<file path="src/rtl/axi_pkg.sv">
// Shared types for the register-bus responder: response codes, FSM states,
// and the request/response bundles exchanged with the register interconnect.
package axi_pkg;

    localparam int R_DWID = 32;
    localparam int R_AWID = 32;
    localparam int R_IDW  = 8;

    typedef enum logic [1:0] {
        OKAY   = 2'b00,
        EXOKAY = 2'b01,
        SLVERR = 2'b10,
        DECERR = 2'b11
    } t_AXI_RESP_e;

    typedef enum logic [1:0] {
        WR_IDLE  = 2'd0,
        WR_ISSUE = 2'd1,
        WR_RESP  = 2'd2
    } t_reg_wr_st_e;

    typedef enum logic [1:0] {
        RD_IDLE  = 2'd0,
        RD_ISSUE = 2'd1,
        RD_RESP  = 2'd2
    } t_reg_rd_st_e;

    typedef struct packed {
        logic                  clk_en;
        logic                  awvalid;
        logic [R_AWID-1:0]     awaddr;
        logic [R_IDW-1:0]      awid;
        logic                  wvalid;
        logic [R_DWID-1:0]     wdata;
        logic [R_DWID/8-1:0]   wstrb;
        logic                  bready;
        logic                  arvalid;
        logic [R_AWID-1:0]     araddr;
        logic [R_IDW-1:0]      arid;
        logic                  rready;
    } t_reg_req_s;

    typedef struct packed {
        logic                  awready;
        logic                  wready;
        logic                  bvalid;
        t_AXI_RESP_e           bresp;
        logic [R_IDW-1:0]      bid;
        logic                  arready;
        logic                  rvalid;
        t_AXI_RESP_e           rresp;
        logic [R_IDW-1:0]      rid;
        logic [R_DWID-1:0]     rdata;
    } t_reg_resp_s;

endpackage

</file>
<file path="src/rtl/reg_axi_decode.sv">
// Window and alignment check for one address channel; yields the local word
// address and the error code to return if the access must be refused.
module reg_axi_decode
    import axi_pkg::*;
#(
    parameter logic [31:0] ADDR_BASE = 32'h0000_0000,
    parameter logic [31:0] ADDR_SIZE = 32'h0000_1000,
    parameter int          LADDR_W   = 10
) (
    input  logic [R_AWID-1:0]  i_addr,
    output logic [LADDR_W-1:0] o_laddr,
    output t_AXI_RESP_e        o_resp
);

    logic [R_AWID-1:0] w_off;

    // Addresses below the base wrap to a large offset and fall out of window.
    assign w_off   = i_addr - ADDR_BASE;
    assign o_laddr = w_off[LADDR_W+1:2];

    always_comb begin
        o_resp = OKAY;
        if (w_off >= ADDR_SIZE) begin
            o_resp = DECERR;
        end else if (i_addr[1:0] != 2'b00) begin
            o_resp = SLVERR;
        end
    end

endmodule

</file>
<file path="src/rtl/reg_axi_slave.sv">
// Register-bus responder: one outstanding write and one outstanding read,
// serialised onto a strobe/ack register-file port with timeout protection.
module reg_axi_slave
    import axi_pkg::*;
#(
    parameter logic [31:0] ADDR_BASE = 32'h0000_0000,
    parameter logic [31:0] ADDR_SIZE = 32'h0000_1000,
    parameter int          TIMEOUT   = 16,
    parameter int          LADDR_W   = 10
) (
    input  logic                 clk,
    input  logic                 rst,
    input  t_reg_req_s           req,
    output t_reg_resp_s          resp,
    output logic [LADDR_W-1:0]   reg_addr,
    output logic                 reg_wr,
    output logic [R_DWID-1:0]    reg_wdata,
    output logic [R_DWID/8-1:0]  reg_wstrb,
    output logic                 reg_rd,
    input  logic [R_DWID-1:0]    reg_rdata,
    input  logic                 reg_ack,
    input  logic                 reg_err
);

    localparam logic [15:0] TMO_LAST = 16'(TIMEOUT - 1);

    t_reg_wr_st_e         r_wr_st;
    logic                 r_aw_held, r_w_held;
    logic [R_AWID-1:0]    r_awaddr;
    logic [R_IDW-1:0]     r_awid;
    logic [R_DWID-1:0]    r_wdata_h;
    logic [R_DWID/8-1:0]  r_wstrb_h;
    logic                 r_bvalid;
    t_AXI_RESP_e          r_bresp;
    logic [R_IDW-1:0]     r_bid;

    t_reg_rd_st_e         r_rd_st;
    logic                 r_ar_held;
    logic [R_AWID-1:0]    r_araddr;
    logic [R_IDW-1:0]     r_arid;
    logic                 r_rvalid;
    t_AXI_RESP_e          r_rresp;
    logic [R_IDW-1:0]     r_rid;
    logic [R_DWID-1:0]    r_rdata;

    logic                 r_reg_wr, r_reg_rd;
    logic [LADDR_W-1:0]   r_reg_addr;
    logic [R_DWID-1:0]    r_reg_wdata;
    logic [R_DWID/8-1:0]  r_reg_wstrb;
    logic [15:0]          r_tcnt;

    logic                 w_awready, w_wready, w_arready;
    logic                 w_aw_hs, w_w_hs, w_ar_hs;
    logic [R_AWID-1:0]    w_aw_addr, w_ar_addr;
    logic [R_IDW-1:0]     w_aw_id, w_ar_id;
    logic [R_DWID-1:0]    w_wdata;
    logic [R_DWID/8-1:0]  w_wstrb;
    logic [LADDR_W-1:0]   w_aw_laddr, w_ar_laddr;
    t_AXI_RESP_e          w_aw_dec, w_ar_dec, w_acc_resp;
    logic                 w_wr_both, w_rd_both, w_wr_issue_req, w_rd_issue_req;
    logic                 w_wr_start, w_rd_start;
    logic                 w_strobe_on, w_tmo, w_strobe_end, w_port_free;

    assign w_awready = !rst && (r_wr_st == WR_IDLE) && !r_aw_held;
    assign w_wready  = !rst && (r_wr_st == WR_IDLE) && !r_w_held;
    assign w_arready = !rst && (r_rd_st == RD_IDLE) && !r_ar_held;

    assign w_aw_hs = req.clk_en && req.awvalid && w_awready;
    assign w_w_hs  = req.clk_en && req.wvalid  && w_wready;
    assign w_ar_hs = req.clk_en && req.arvalid && w_arready;

    // Effective channel payloads: the held copy if already captured, else the live bus.
    assign w_aw_addr = r_aw_held ? r_awaddr  : req.awaddr;
    assign w_aw_id   = r_aw_held ? r_awid    : req.awid;
    assign w_wdata   = r_w_held  ? r_wdata_h : req.wdata;
    assign w_wstrb   = r_w_held  ? r_wstrb_h : req.wstrb;
    assign w_ar_addr = r_ar_held ? r_araddr  : req.araddr;
    assign w_ar_id   = r_ar_held ? r_arid    : req.arid;

    reg_axi_decode #(.ADDR_BASE(ADDR_BASE), .ADDR_SIZE(ADDR_SIZE), .LADDR_W(LADDR_W))
        u_aw_dec (.i_addr(w_aw_addr), .o_laddr(w_aw_laddr), .o_resp(w_aw_dec));

    reg_axi_decode #(.ADDR_BASE(ADDR_BASE), .ADDR_SIZE(ADDR_SIZE), .LADDR_W(LADDR_W))
        u_ar_dec (.i_addr(w_ar_addr), .o_laddr(w_ar_laddr), .o_resp(w_ar_dec));

    assign w_wr_both      = (r_wr_st == WR_IDLE) && (r_aw_held || w_aw_hs) && (r_w_held || w_w_hs);
    assign w_rd_both      = (r_rd_st == RD_IDLE) && (r_ar_held || w_ar_hs);
    assign w_wr_issue_req = w_wr_both && (w_aw_dec == OKAY);
    assign w_rd_issue_req = w_rd_both && (w_ar_dec == OKAY);

    assign w_strobe_on  = r_reg_wr || r_reg_rd;
    assign w_tmo        = (TIMEOUT != 0) && (r_tcnt == TMO_LAST);
    assign w_strobe_end = w_strobe_on && (reg_ack || w_tmo);
    assign w_acc_resp   = (reg_ack && !reg_err) ? OKAY : SLVERR;
    // A strobe ending this cycle frees the port for a back-to-back start.
    assign w_port_free  = !w_strobe_on || w_strobe_end;
    assign w_wr_start   = req.clk_en && w_wr_issue_req && w_port_free;
    assign w_rd_start   = req.clk_en && w_rd_issue_req && w_port_free && !w_wr_start;

    always_ff @(posedge clk) begin
        if (rst) begin
            r_wr_st   <= WR_IDLE;
            r_aw_held <= 1'b0;
            r_w_held  <= 1'b0;
            r_awaddr  <= '0;
            r_awid    <= '0;
            r_wdata_h <= '0;
            r_wstrb_h <= '0;
            r_bvalid  <= 1'b0;
            r_bresp   <= OKAY;
            r_bid     <= '0;
        end else if (req.clk_en) begin
            case (r_wr_st)
                WR_IDLE: begin
                    if (w_aw_hs) begin
                        r_aw_held <= 1'b1;
                        r_awaddr  <= req.awaddr;
                        r_awid    <= req.awid;
                    end
                    if (w_w_hs) begin
                        r_w_held  <= 1'b1;
                        r_wdata_h <= req.wdata;
                        r_wstrb_h <= req.wstrb;
                    end
                    if (w_wr_both && (w_aw_dec != OKAY)) begin
                        r_aw_held <= 1'b0;
                        r_w_held  <= 1'b0;
                        r_bid     <= w_aw_id;
                        r_bresp   <= w_aw_dec;
                        r_bvalid  <= 1'b1;
                        r_wr_st   <= WR_RESP;
                    end else if (w_wr_start) begin
                        r_aw_held <= 1'b0;
                        r_w_held  <= 1'b0;
                        r_bid     <= w_aw_id;
                        r_wr_st   <= WR_ISSUE;
                    end
                end
                WR_ISSUE: begin
                    if (r_reg_wr && w_strobe_end) begin
                        r_bresp  <= w_acc_resp;
                        r_bvalid <= 1'b1;
                        r_wr_st  <= WR_RESP;
                    end
                end
                WR_RESP: begin
                    if (req.bready) begin
                        r_bvalid <= 1'b0;
                        r_wr_st  <= WR_IDLE;
                    end
                end
                default: r_wr_st <= WR_IDLE;
            endcase
        end
    end

    always_ff @(posedge clk) begin
        if (rst) begin
            r_rd_st   <= RD_IDLE;
            r_ar_held <= 1'b0;
            r_araddr  <= '0;
            r_arid    <= '0;
            r_rvalid  <= 1'b0;
            r_rresp   <= OKAY;
            r_rid     <= '0;
            r_rdata   <= '0;
        end else if (req.clk_en) begin
            case (r_rd_st)
                RD_IDLE: begin
                    if (w_ar_hs) begin
                        r_ar_held <= 1'b1;
                        r_araddr  <= req.araddr;
                        r_arid    <= req.arid;
                    end
                    if (w_rd_both && (w_ar_dec != OKAY)) begin
                        r_ar_held <= 1'b0;
                        r_rid     <= w_ar_id;
                        r_rresp   <= w_ar_dec;
                        r_rdata   <= '0;
                        r_rvalid  <= 1'b1;
                        r_rd_st   <= RD_RESP;
                    end else if (w_rd_start) begin
                        r_ar_held <= 1'b0;
                        r_rid     <= w_ar_id;
                        r_rd_st   <= RD_ISSUE;
                    end
                end
                RD_ISSUE: begin
                    if (r_reg_rd && w_strobe_end) begin
                        r_rresp  <= w_acc_resp;
                        r_rdata  <= (w_acc_resp == OKAY) ? reg_rdata : '0;
                        r_rvalid <= 1'b1;
                        r_rd_st  <= RD_RESP;
                    end
                end
                RD_RESP: begin
                    if (req.rready) begin
                        r_rvalid <= 1'b0;
                        r_rd_st  <= RD_IDLE;
                    end
                end
                default: r_rd_st <= RD_IDLE;
            endcase
        end
    end

    always_ff @(posedge clk) begin
        if (rst) begin
            r_reg_wr    <= 1'b0;
            r_reg_rd    <= 1'b0;
            r_reg_addr  <= '0;
            r_reg_wdata <= '0;
            r_reg_wstrb <= '0;
            r_tcnt      <= '0;
        end else if (req.clk_en) begin
            if (w_wr_start) begin
                r_reg_wr    <= 1'b1;
                r_reg_rd    <= 1'b0;
                r_reg_addr  <= w_aw_laddr;
                r_reg_wdata <= w_wdata;
                r_reg_wstrb <= w_wstrb;
                r_tcnt      <= '0;
            end else if (w_rd_start) begin
                r_reg_wr   <= 1'b0;
                r_reg_rd   <= 1'b1;
                r_reg_addr <= w_ar_laddr;
                r_tcnt     <= '0;
            end else if (w_strobe_end) begin
                r_reg_wr <= 1'b0;
                r_reg_rd <= 1'b0;
                r_tcnt   <= '0;
            end else if (w_strobe_on) begin
                r_tcnt <= r_tcnt + 16'd1;
            end
        end
    end

    always_comb begin
        resp         = '0;
        resp.awready = w_awready;
        resp.wready  = w_wready;
        resp.bvalid  = r_bvalid;
        resp.bresp   = r_bresp;
        resp.bid     = r_bid;
        resp.arready = w_arready;
        resp.rvalid  = r_rvalid;
        resp.rresp   = r_rresp;
        resp.rid     = r_rid;
        resp.rdata   = r_rdata;
    end

    assign reg_addr  = r_reg_addr;
    assign reg_wr    = r_reg_wr;
    assign reg_wdata = r_reg_wdata;
    assign reg_wstrb = r_reg_wstrb;
    assign reg_rd    = r_reg_rd;

endmodule

</file>
<file path="config.mk">
export PLATFORM = asap7
export DESIGN_NAME = reg_axi_slave
export DESIGN_NICKNAME = d
export VERILOG_FILES = /design/src/rtl/axi_pkg.sv /design/src/rtl/reg_axi_decode.sv /design/src/rtl/reg_axi_slave.sv
export SDC_FILE = /design/constraint.sdc
export NUM_CORES = 1
export LEC_CHECK = 0
export ABC_AREA = 1
export BUFFER_PORTS_ARGS = -buffer_cell BUFx4_ASAP7_75t_R
export CAP_MARGIN = 20
export CORE_UTILIZATION = 50
export CORNER = WC
export DETAILED_ROUTE_END_ITERATION = 8
export GPL_TIMING_DRIVEN = 0
export PLACE_DENSITY = 0.74
export SLEW_MARGIN = 20
export SYNTH_ARGS = -nofsm -noshare
export SYNTH_HDL_FRONTEND = slang
export SYNTH_SLANG_ARGS = --single-unit
export TNS_END_PERCENT = 50
</file>
<file path="constraint.sdc">
# times in ps, capacitances in fF
create_clock -name clk -period 1230 [get_ports clk]
set_input_delay 246 -clock clk [delete_from_list [all_inputs] [get_ports clk]]
set_output_delay 246 -clock clk [all_outputs]
set_load 1 [all_outputs]
</file>
==> results of run 1 <==
-- worst reg2reg max path: stages, from the launching register on --
cell and delay, ps:
DFFHQNx1 111, NOR2x2 45, NAND2x1 45, NOR2x1 32, AOI21x1 38, AOI21x1 38
NAND3x2 45, NAND2x1 30, OAI21x1 73, BUFx6f 62, NAND2x1 22, AOI21x1 19
-- cell usage in the layout (no fill, tap or decap), types with 11 or more instances in the layout --
master and count:
AND2x2 58, AND3x1 18, AO21x1 210, AOI21x1 117, BUFx2 169, BUFx4 265
BUFx8 28, DFFHQNx1 241, INVx1 212, NAND2x1 173, NAND3x1 11, NOR2x1 184
OA211x2 72, OA21x2 11, OAI21x1 18, OR3x1 11
-- area by class of cell --
type                            count  area [sq um]  area share, %
Multi-Input combinational cell    919          89.7           40.7
Sequential cell                   241          70.3           31.9
Timing Repair Buffer              262          26.7           12.1
Buffer                            170          12.8           5.80
Inverter                          216          9.51           4.32
Clock buffer                       50          7.12           3.23
Tap cell                          140          4.08           1.85
-- cell families (layout without fill, tap and decap cells) --
family                 Yosys count  count (layout)
XOR/XNOR                         8               8
AND/OR/NAND/NOR                469             469
flip-flops                     241             241
buffers and inverters          386             698
AO/OA/AOI/OAI                  442             442
-- through the flow --
step / setup WS, ps / power (W) / util [%] / hold WS [ps]
after floorplan: 590 / 0.000251 / - / 75.6
after global placement: 471 / 0.000274 / 59.2 / 79.4
after detailed placement: 470 / 0.000275 / 59.2 / 83.2
after CTS: 483 / 0.000416 / 61.1 / 83.5
after global routing: 471 / 0.000427 / 61.1 / 85.7
final: 486 / 0.000414 / 61.1 / 82.6
-- sequential cells by signal, summed over array words and instances (netlist names), 4 cells and up --
name and cells:
r_tcnt 16, r_araddr 32, reg_wstrb 4, reg_wdata 32
r_awaddr 32, r_rdata 32, r_awid 8, r_rid 8
r_bid 8, r_wstrb_h 4, r_arid 8, reg_addr 10
r_wdata_h 32
-- power groups by stage --
stage,combinational (W),sequential (W),clock (W)
after global placement,0.0000697,0.000205,0
after global routing,0.0000734,0.000199,0.000154
after CTS,0.0000703,0.000199,0.000147
after floorplan,0.0000471,0.000204,0
after detailed placement,0.0000700,0.000205,0
final,0.0000699,0.000199,0.000146
-- Yosys cell counts --
library cell	n
NAND3x2	1
AOI221x1	3
AOI211x1	1
AOI22x1	10
OR3x1	11
AOI21x1	117
BUFx6f	2
XOR2x2	6
NAND2x2	3
NOR2x2	1
BUFx3	7
OR2x2	4
OA21x2	11
NOR2x1	184
AND2x2	58
NOR3x1	3
NAND2x1	173
OAI21x1	18
INVx1	212
AND4x1	1
OA211x2	72
BUFx4f	3
BUFx2	158
AND3x1	18
AND2x4	1
INVx2	4
NAND3x1	11
AO21x1	210
XNOR2x2	2
DFFHQNx1	241
-- metal layers --
| layer | track usage, % | part of all wire [%] |
|---|---|---|
| M7 | 0 | 0 |
| M5 | 2.98 | 4.0 |
| M2 | 25.2 | 40 |
| M4 | 3.23 | 10 |
| M6 | 0 | 0 |
| M3 | 20.4 | 46 |
-- path summary, 6_finish.rpt --
kind	slack (ps)	end	from	cells after the start
max	486	resp[55]	rst	6
max reg2reg	643	r_tcnt[8]$_SDFFE_PP0P_	r_tcnt[0]$_SDFFE_PP0P_	11
min reg2reg	83	r_bresp[1]$_SDFFE_PP0P_	r_bresp[1]$_SDFFE_PP0P_	1
min	83	r_bresp[1]$_SDFFE_PP0P_	r_bresp[1]$_SDFFE_PP0P_	1
==> results.json, run 1 <==
{
  "nets": 1998,
  "ctsHoldBuffers": 0,
  "firstDrtPassIters": 4,
  "htreeDepth": 1,
  "dp_cells": 1948,
  "wl_per_cell_um": 1.98,
  "wl_mm": 3.95,
  "numPortBuffers": 262,
  "gp_congestion": 0.545,
  "fin_cells": 1998,
  "cp_cell_sequence": "BUFx4, INVx2, BUFx2, AND3x1, BUFx2, BUFx4",
  "worst_path_dominant_cell_family": "buffers and inverters",
  "grt_util_all_layers_pct": 10.6,
  "hold_viol": 0,
  "initial_core_util_pct": 50.6,
  "drcViolationCount": 0,
  "swShare_pct": 23.9,
  "avgSynthCellArea_sq_um": 0.118,
  "grt_max_degree": 15,
  "num_rows": 70,
  "route.m4.wl_um": 396,
  "cts_resized": 0,
  "synth_comb_area_leader": "compound AO/OA/AOI/OAI gates",
  "end_kind": "output pin",
  "finalCriticalPeriod_ps": 744,
  "antenna_cells": 0,
  "clockRootBuffer": "BUFx4",
  "placed_area_sq_um": 213,
  "yosysSeqAreaShare_pct": 38.6,
  "fin_setup_tns_ps": 0,
  "cts_tree": "done",
  "grt_first_pass_wirelength_mm": 6.30,
  "via_count": 13300,
  "vias_per_cell": 6.65,
  "timing.fmax_ghz": 1.34,
  "worst_ir_drop_vdd_mv": 0.679,
  "cp_slowest_cell": "BUFx2",
  "post-route-period-util_pct": 60.5,
  "core_sq_um": 360,
  "post-synth-top-area-fraction_pct": 38.6,
  "status": "completed",
  "wl_m2_mm": 1.59,
  "io-pin-count": 263,
  "synth_cell_types": 30,
  "netlist_top_cells_area": "DFFHQNx1 (39%), AO21x1 (10%), NOR2x1 (8.8%), NAND2x1 (8.3%), AOI21x1 (7.5%)",
  "drt_iter0_markers": 211,
  "slew_violations": 0,
  "layout-drive-gt1-share_pct": 34.7,
  "path_buf_inv": 5,
  "cts_max_path_buffers": 3,
  "worst_slew_pin_slew_ps": 171,
  "required_ps": 984,
  "grt.overflow.total": 0,
  "insertion_delay_ps": 151,
  "path_clk_slew_ps": 23,
  "yosys_warnings": 1,
  "stdcell_area_sq_um": 220,
  "netlist_instances": 1546,
  "nFillCells": 1994,
  "critPathArrivalTime_ps": 498,
  "timing_worst_setup_path_type": "input pin to output pin",
  "grt_setup_unrepaired": "false",
  "seqPwrFrac_pct": 47.9,
  "cts_made_buffers": 30,
  "cts_num_sinks": 241,
  "p_per_area_nw_per_um2": 1880,
  "final-setup-viol-count": 0,
  "power_leakage_nw": 3160,
  "worstPathMaxFanout": 10,
  "finClkSkew_ps": 12.6,
  "dp_hpwl_mm": 3.07,
  "synth_nets": 1704,
  "die_x_um": 21.1,
  "cpPeakStageDelay_ps": 61,
  "cp-start-kind": "input pin",
  "grt_pass1_vias": 12700,
  "ant_nets": 0,
  "die_y_um": 21.1,
  "combPwrFrac_pct": 16.9,
  "synth_xor_area_share_pct": 0.704,
  "synth_simple_gate_area_share_pct": 23.3,
  "ys_seq_elements": 241,
  "clockPowerShare_pct": 35.2,
  "synth_compound_area_share_pct": 25.2,
  "slew_headroom_pct": 46.5,
  "synth.cell_area_sq_um": 182,
  "min_path_type": "flop to flop",
  "p_switching_w": 0.0000992,
  "cts_setup_buffers": 0,
  "yosys.area.top_type": "DFFHQNx1",
  "area_growth_pct": 20.8,
  "cap_violations": 0,
  "m3WireLength_mm": 1.81,
  "synth-adder-area-share_pct": 0,
  "p_int_w": 0.000312,
  "die_area_sq_um": 445
}
Power figures use the tool's default switching activity.
==> inputs of run 2 (changes only) <==
--- a/config.mk
+++ b/config.mk
@@ -5,7 +5,7 @@
 export SDC_FILE = /design/constraint.sdc
 export NUM_CORES = 1
 export LEC_CHECK = 0
-export ABC_AREA = 1
+export ABC_AREA = 0
 export BUFFER_PORTS_ARGS = -buffer_cell BUFx4_ASAP7_75t_R
 export CAP_MARGIN = 20
 export CORE_UTILIZATION = 50
==> constraint.sdc (replaced) <==
# times in ps, capacitances in fF
create_clock -name clk -period 730 [get_ports clk]
set_input_delay 146 -clock clk [delete_from_list [all_inputs] [get_ports clk]]
set_output_delay 146 -clock clk [all_outputs]
set_load 1 [all_outputs]
==> run 2 against run 1 <==
First-iteration DRC count rose by 54%. Clock power rose by 100%. Clock skew rose by 1.4 ps. Design area fell by 2.6%. Routed wire length fell by 0.28%. Clock-buffer cell count rose by 7.
==> results.json, run 2 <==
{
  "end_kind": "output pin",
  "gp_congestion": 0.568,
  "min_path_type": "input pin to flop",
  "hold-path-endpoint": "r_rdata[21]$_SDFFE_PP0P_",
  "drcViolationCount": 0,
  "route.m4.wl_um": 377,
  "worst_slew_pin_slew_ps": 123,
  "layout-drive-gt1-share_pct": 47.2,
  "final_common_cell": "BUFx4",
  "dp_hpwl_mm": 2.97,
  "synth_cell_types": 32,
  "insertion_delay_ps": 153,
  "final-setup-viol-count": 0,
  "grt_max_degree": 16,
  "initial_core_util_pct": 51.1,
  "required_ps": 584,
  "grt_first_pass_wirelength_mm": 6.15,
  "cts_max_path_buffers": 3,
  "firstDrtPassIters": 5,
  "slew_headroom_pct": 61.4,
  "cts_setup_buffers": 0,
  "cts_resized": 0,
  "wl_m2_mm": 1.51,
  "worstReg2RegEnd": "reg_addr[4]$_SDFFE_PP0P_",
  "critPathArrivalTime_ps": 503,
  "worstPathMaxFanout": 10,
  "nets": 1839,
  "grt.overflow.total": 0,
  "area_growth_pct": 22.6,
  "synth.most_common_cell": "DFFHQNx1",
  "timing_worst_setup_path_type": "flop to output pin",
  "multiInputGateArea_sq_um": 81.5,
  "clockRootBuffer": "BUFx4",
  "cp-start-kind": "flop",
  "yosys.area.top_type": "DFFHQNx1",
  "synthTopCellsByCount": "DFFHQNx1 (241), BUFx2 (232), OA211x2 (201), NAND2x1 (193), INVx1 (128)",
  "cts_num_sinks": 241,
  "regArea_sq_um": 70.3,
  "post-route-period-util_pct": 88.9,
  "antenna_cells": 0,
  "io-pin-count": 263,
  "power_w": 0.000720,
  "ys_seq_elements": 241,
  "power_leakage_nw": 3230,
  "fin_setup_tns_ps": 0,
  "m3WireLength_mm": 1.85,
  "via_count": 13200,
  "status": "completed",
  "p_per_area_nw_per_um2": 3360,
  "finClkSkew_ps": 14.1,
  "cts_tree": "done",
  "worstHoldPathCells": 3,
  "grt_pass1_vias": 12300,
  "grt_setup_unrepaired": "false",
  "die_area_sq_um": 428,
  "cts_made_buffers": 31,
  "num_rows": 68,
  "layout_common_cells": "BUFx4 (264), BUFx2 (242), DFFHQNx1 (241), OA211x2 (201), NAND2x1 (193)",
  "worst_ir_drop_vdd_mv": 1.71,
  "dp_cells": 1784,
  "worstHoldStart": "reg_rdata[21]",
  "path_clk_slew_ps": 25,
  "die_y_um": 20.7,
  "r2r_slack_ps": 101,
  "r2r_start": "r_ar_held$_SDFFE_PP0P_",
  "synth_nets": 1545,
  "yosysSeqAreaShare_pct": 40.2,
  "yosys_warnings": 1,
  "nFillCells": 1828,
  "drt_iter0_markers": 325,
  "ctsHoldBuffers": 0,
  "netlist_instances": 1387,
  "timing.fmax_ghz": 1.54,
  "fin_cells": 1842,
  "post-synth-top-area-fraction_pct": 40.2,
  "vias_per_cell": 7.17,
  "ant_nets": 0,
  "numPortBuffers": 261,
  "synthFlopType": "DFFHQNx1",
  "htreeDepth": 1,
  "wl_per_cell_um": 2.14,
  "slew_violations": 0,
  "core_sq_um": 342,
  "async_reset_ff_share_pct": 0,
  "die_x_um": 20.7,
  "netlist_top_cells_area": "DFFHQNx1 (40%), OA211x2 (13%), BUFx2 (9.7%), NAND2x1 (9.7%), AOI211x1 (4.0%)",
  "reg2reg_depth": 9,
  "grt_util_all_layers_pct": 10.9,
  "wl_mm": 3.94,
  "finalCriticalPeriod_ps": 649,
  "cap_violations": 0,
  "synth.cell_area_sq_um": 175,
  "avgSynthCellArea_sq_um": 0.126,
  "hold_viol": 0
}
[run 2: cell count changes after synthesis, sizes merged, moves of 31 or more]
cell and delta:
AOI211 +39, AO21 -148, BUF +66, AND3 +31, AOI21 -109, OA211 +129, AND2 -46, INV -88
NOR2 -107
[run 2: power breakdown]
part / internal, W / leakage (nW) / switching [W]
sequential: 0.000323 / 622 / 0.00000791
combinational: 0.0000524 / 2440 / 0.0000402
clock: 0.000181 / 167 / 0.000113
[run 2: cell families (layout without fill, tap and decap cells)]
logic type	after synthesis	in the layout	share of synthesized area [%]
AOI/OAI and AO/OA	357	357	24.2
DFF	241	241	40.2
buffers and inverters	364	683	13.2
and+or+nand+nor	420	420	21.9
xor gates and xnor gates	5	5	0.459
[run 2: worst max path at each step]
stage	depth (start not counted)	startpoint	slack, ps	endpoint
after CTS	5	r_w_held$_SDFFE_PP0P_	76	resp[55]
after detailed placement	10	req[103]	70	r_tcnt[2]$_SDFFE_PP0P_
final	5	r_w_held$_SDFFE_PP0P_	81	resp[55]
after global placement	10	req[103]	70	r_tcnt[2]$_SDFFE_PP0P_
after floorplan	9	rst	133	r_tcnt[2]$_SDFFE_PP0P_
after global routing	5	r_w_held$_SDFFE_PP0P_	58	resp[55]
[run 2: final cells by class]
cell class	count	share of cell area [%]
Clock buffer	57	4.15
Multi-Input combinational cell	782	38.0
Tap cell	136	1.85
Timing Repair Buffer	261	12.4
Buffer	236	8.13
Sequential cell	241	32.8
Inverter	128	2.61
Clock inverter	1	0.0340
[run 2: stage by stage]
stage / cell area, sq um / setup slack [ps] / utilization [%] / hold WS, ps
5_1_grt: 214 / 57.9 / 62.7 / 43.6
4_1_cts: 214 / 76.5 / 62.7 / 49.8
3_5_place_dp: 205 / 70.5 / 60.1 / 84.7
3_3_place_gp: 205 / 70.1 / 60.1 / 85.3
2_1_floorplan: 175 / 133 / - / 82.5
6_report: 214 / 81.3 / 62.7 / 54.8
[run 2: per-layer routing]
layer  vias to the layer above  global-route usage (%)  share of wire (%)
M1                        5219                       -                  -
M2                        7026                    25.1                 38
M3                         749                    21.5                 47
M4                         207                    2.91                9.6
M5                           0                    3.49                5.1
M6                           0                       0                  0
M7                           -                       0                  0
[run 2: worst max-delay path, stage by stage (launching register included)]
cell	delay, ps
DFFHQNx1	103
BUFx2	68
BUFx2	63
AND4x1	52
BUFx2	30
BUFx4	34
==> inputs of run 3 (changes only) <==
--- a/config.mk
+++ b/config.mk
@@ -13,8 +13,9 @@
 export DETAILED_ROUTE_END_ITERATION = 8
 export GPL_TIMING_DRIVEN = 0
 export PLACE_DENSITY = 0.74
+export REMOVE_ABC_BUFFERS = 1
 export SLEW_MARGIN = 20
 export SYNTH_ARGS = -nofsm -noshare
 export SYNTH_HDL_FRONTEND = slang
 export SYNTH_SLANG_ARGS = --single-unit
-export TNS_END_PERCENT = 50
+export TNS_END_PERCENT = 1
==> run 3 against run 2 <==
Fmax decreased by 5.7%. Utilization decreased by 2.5 points. Sequential share of layout area increased by 1.4 points. Largest cell class unchanged. Clock power decreased by 13%. Largest power group unchanged. Global-route usage decreased by 0.71 points. Die area unchanged. Routed wire length decreased by 5.4%. Via count decreased by 5.4%. Critical path type is now flop to flop. Critical endpoint is now r_rdata[27]$_SDFFE_PP0P_. First-iteration DRC count decreased by 39%. Final cell count decreased by 9.4%. Total power decreased by 6.0%.
==> results.json, run 3 (synthesis gave the netlist of run 2 again) <==
{
  "grt_max_degree": 37,
  "layout_setup_ws_ps": 41.9,
  "antenna_cells": 0,
  "num_rows": 68,
  "post-route-period-util_pct": 94.3,
  "grt_first_pass_wirelength_mm": 5.79,
  "timing.fmax_ghz": 1.45,
  "ctsHoldBuffers": 0,
  "dp_slack_ps": -94.6,
  "final_common_cell": "BUFx4",
  "nFillCells": 1737,
  "ant_nets": 0,
  "die_x_um": 20.7,
  "layout_common_cells": "BUFx4 (264), DFFHQNx1 (239), OA211x2 (201), NAND2x1 (193), INVx1 (125)",
  "initial_core_util_pct": 51.1,
  "final-setup-viol-count": 0,
  "drt_iter0_markers": 198,
  "drcViolationCount": 0,
  "min_path_type": "input pin to flop",
  "via_count": 12500,
  "io-pin-count": 263,
  "dp_hpwl_mm": 2.72,
  "wl_mm": 3.73,
  "area_growth_pct": 17.7,
  "slew_violations": 0,
  "core_sq_um": 342,
  "grt_setup_unrepaired": "false",
  "cp-start-kind": "flop",
  "wl_per_cell_um": 2.24,
  "finalCriticalPeriod_ps": 688,
  "grt.overflow.total": 0,
  "cts_resized": 0,
  "vias_per_cell": 7.48,
  "clockRootBuffer": "BUFx4",
  "finClkSkew_ps": 13.3,
  "cap_violations": 0,
  "end_kind": "flop",
  "worst_slew_pin_slew_ps": 206,
  "worst_ir_drop_vdd_mv": 1.07,
  "hold_viol": 0,
  "worstPathMaxFanout": 35,
  "power_leakage_nw": 3080,
  "grt_pass1_vias": 11400,
  "cts_tree": "done",
  "critPathArrivalTime_ps": 811,
  "die_area_sq_um": 428,
  "dp_cells": 1607,
  "p_per_area_nw_per_um2": 3290,
  "nets": 1669,
  "gp_congestion": 0.555,
  "layout-drive-gt1-share_pct": 41.6,
  "slew_headroom_pct": 35.5,
  "fin_hold_ws_ps": 44.1,
  "grt_util_all_layers_pct": 10.1,
  "cts_num_sinks": 241,
  "die_y_um": 20.7,
  "firstDrtPassIters": 4,
  "placed_area_sq_um": 197,
  "fin_cells": 1669,
  "cts_made_buffers": 31,
  "timing_worst_setup_path_type": "flop to flop",
  "insertion_delay_ps": 151,
  "numPortBuffers": 262,
  "path_clk_slew_ps": 23,
  "status": "completed",
  "required_ps": 853,
  "utilization_pct": 60.2,
  "htreeDepth": 1,
  "stdcell_area_sq_um": 206,
  "cts_max_path_buffers": 3
}
## run 3: area by class of cell
cell class	count	area (sq um)	area share, %
tap	136	3.97	1.93
clock buffer	53	7.44	3.61
sequential	241	70.3	34.2
inverter	128	5.69	2.76
multi-input combinational	782	81.5	39.6
timing repair buffer	327	36.7	17.8
clock inverter	2	0.190	0.0921
## run 3: worst paths after layout
kind / start / to / depth (start not counted) / slack, ps
worst max register to register: r_ar_held$_SDFFE_PP0P_ / r_rdata[27]$_SDFFE_PP0P_ / 8 / 42
worst min register to register: reg_wdata[26]$_SDFFE_PP0P_ / reg_wdata[26]$_SDFFE_PP0P_ / 1 / 85
worst max-delay path: r_ar_held$_SDFFE_PP0P_ / r_rdata[27]$_SDFFE_PP0P_ / 8 / 42
worst min-delay path: rst / reg_wdata[8]$_SDFFE_PP0P_ / 2 / 44
## run 3: what timing repair did
item | CTS | global route
setup endpoints to repair | 11 | 0
hold endpoints to repair | 0 | 0
setup buffers | 2 | 0
## run 3: where the power goes
group          switching (W)  leakage [nW]  internal [W]
sequential        0.00000833           623      0.000323
combinational      0.0000368          2320     0.0000489
clock               0.000110           136      0.000146
total               0.000155          3080      0.000518
## run 3: routing by layer
metal	wire [um]	track usage [%]
M7	0	0
M6	0	0
M5	170	2.79
M4	436	3.75
M3	1660	19.0
M2	1470	24.3
## run 3: critical path, cell delays in order (launching register included)
cell,delay [ps]
DFFHQNx1,111
INVx3,67
BUFx12f,52
AND5x1,44
AO32x1,64
AOI21x1,81
OA21x2,132
AND3x1,64
AO21x1,26
## run 3: metrics by stage
| stage | TNS (ps) | power (W) |
|---|---|---|
| 2_1_floorplan | -79377 | 0.000394 |
| 3_3_place_gp | -161101 | 0.000429 |
| 3_5_place_dp | -3564 | 0.000430 |
| 4_1_cts | 0 | 0.000680 |
| 5_1_grt | 0 | 0.000696 |
| 6_report | 0 | 0.000677 |
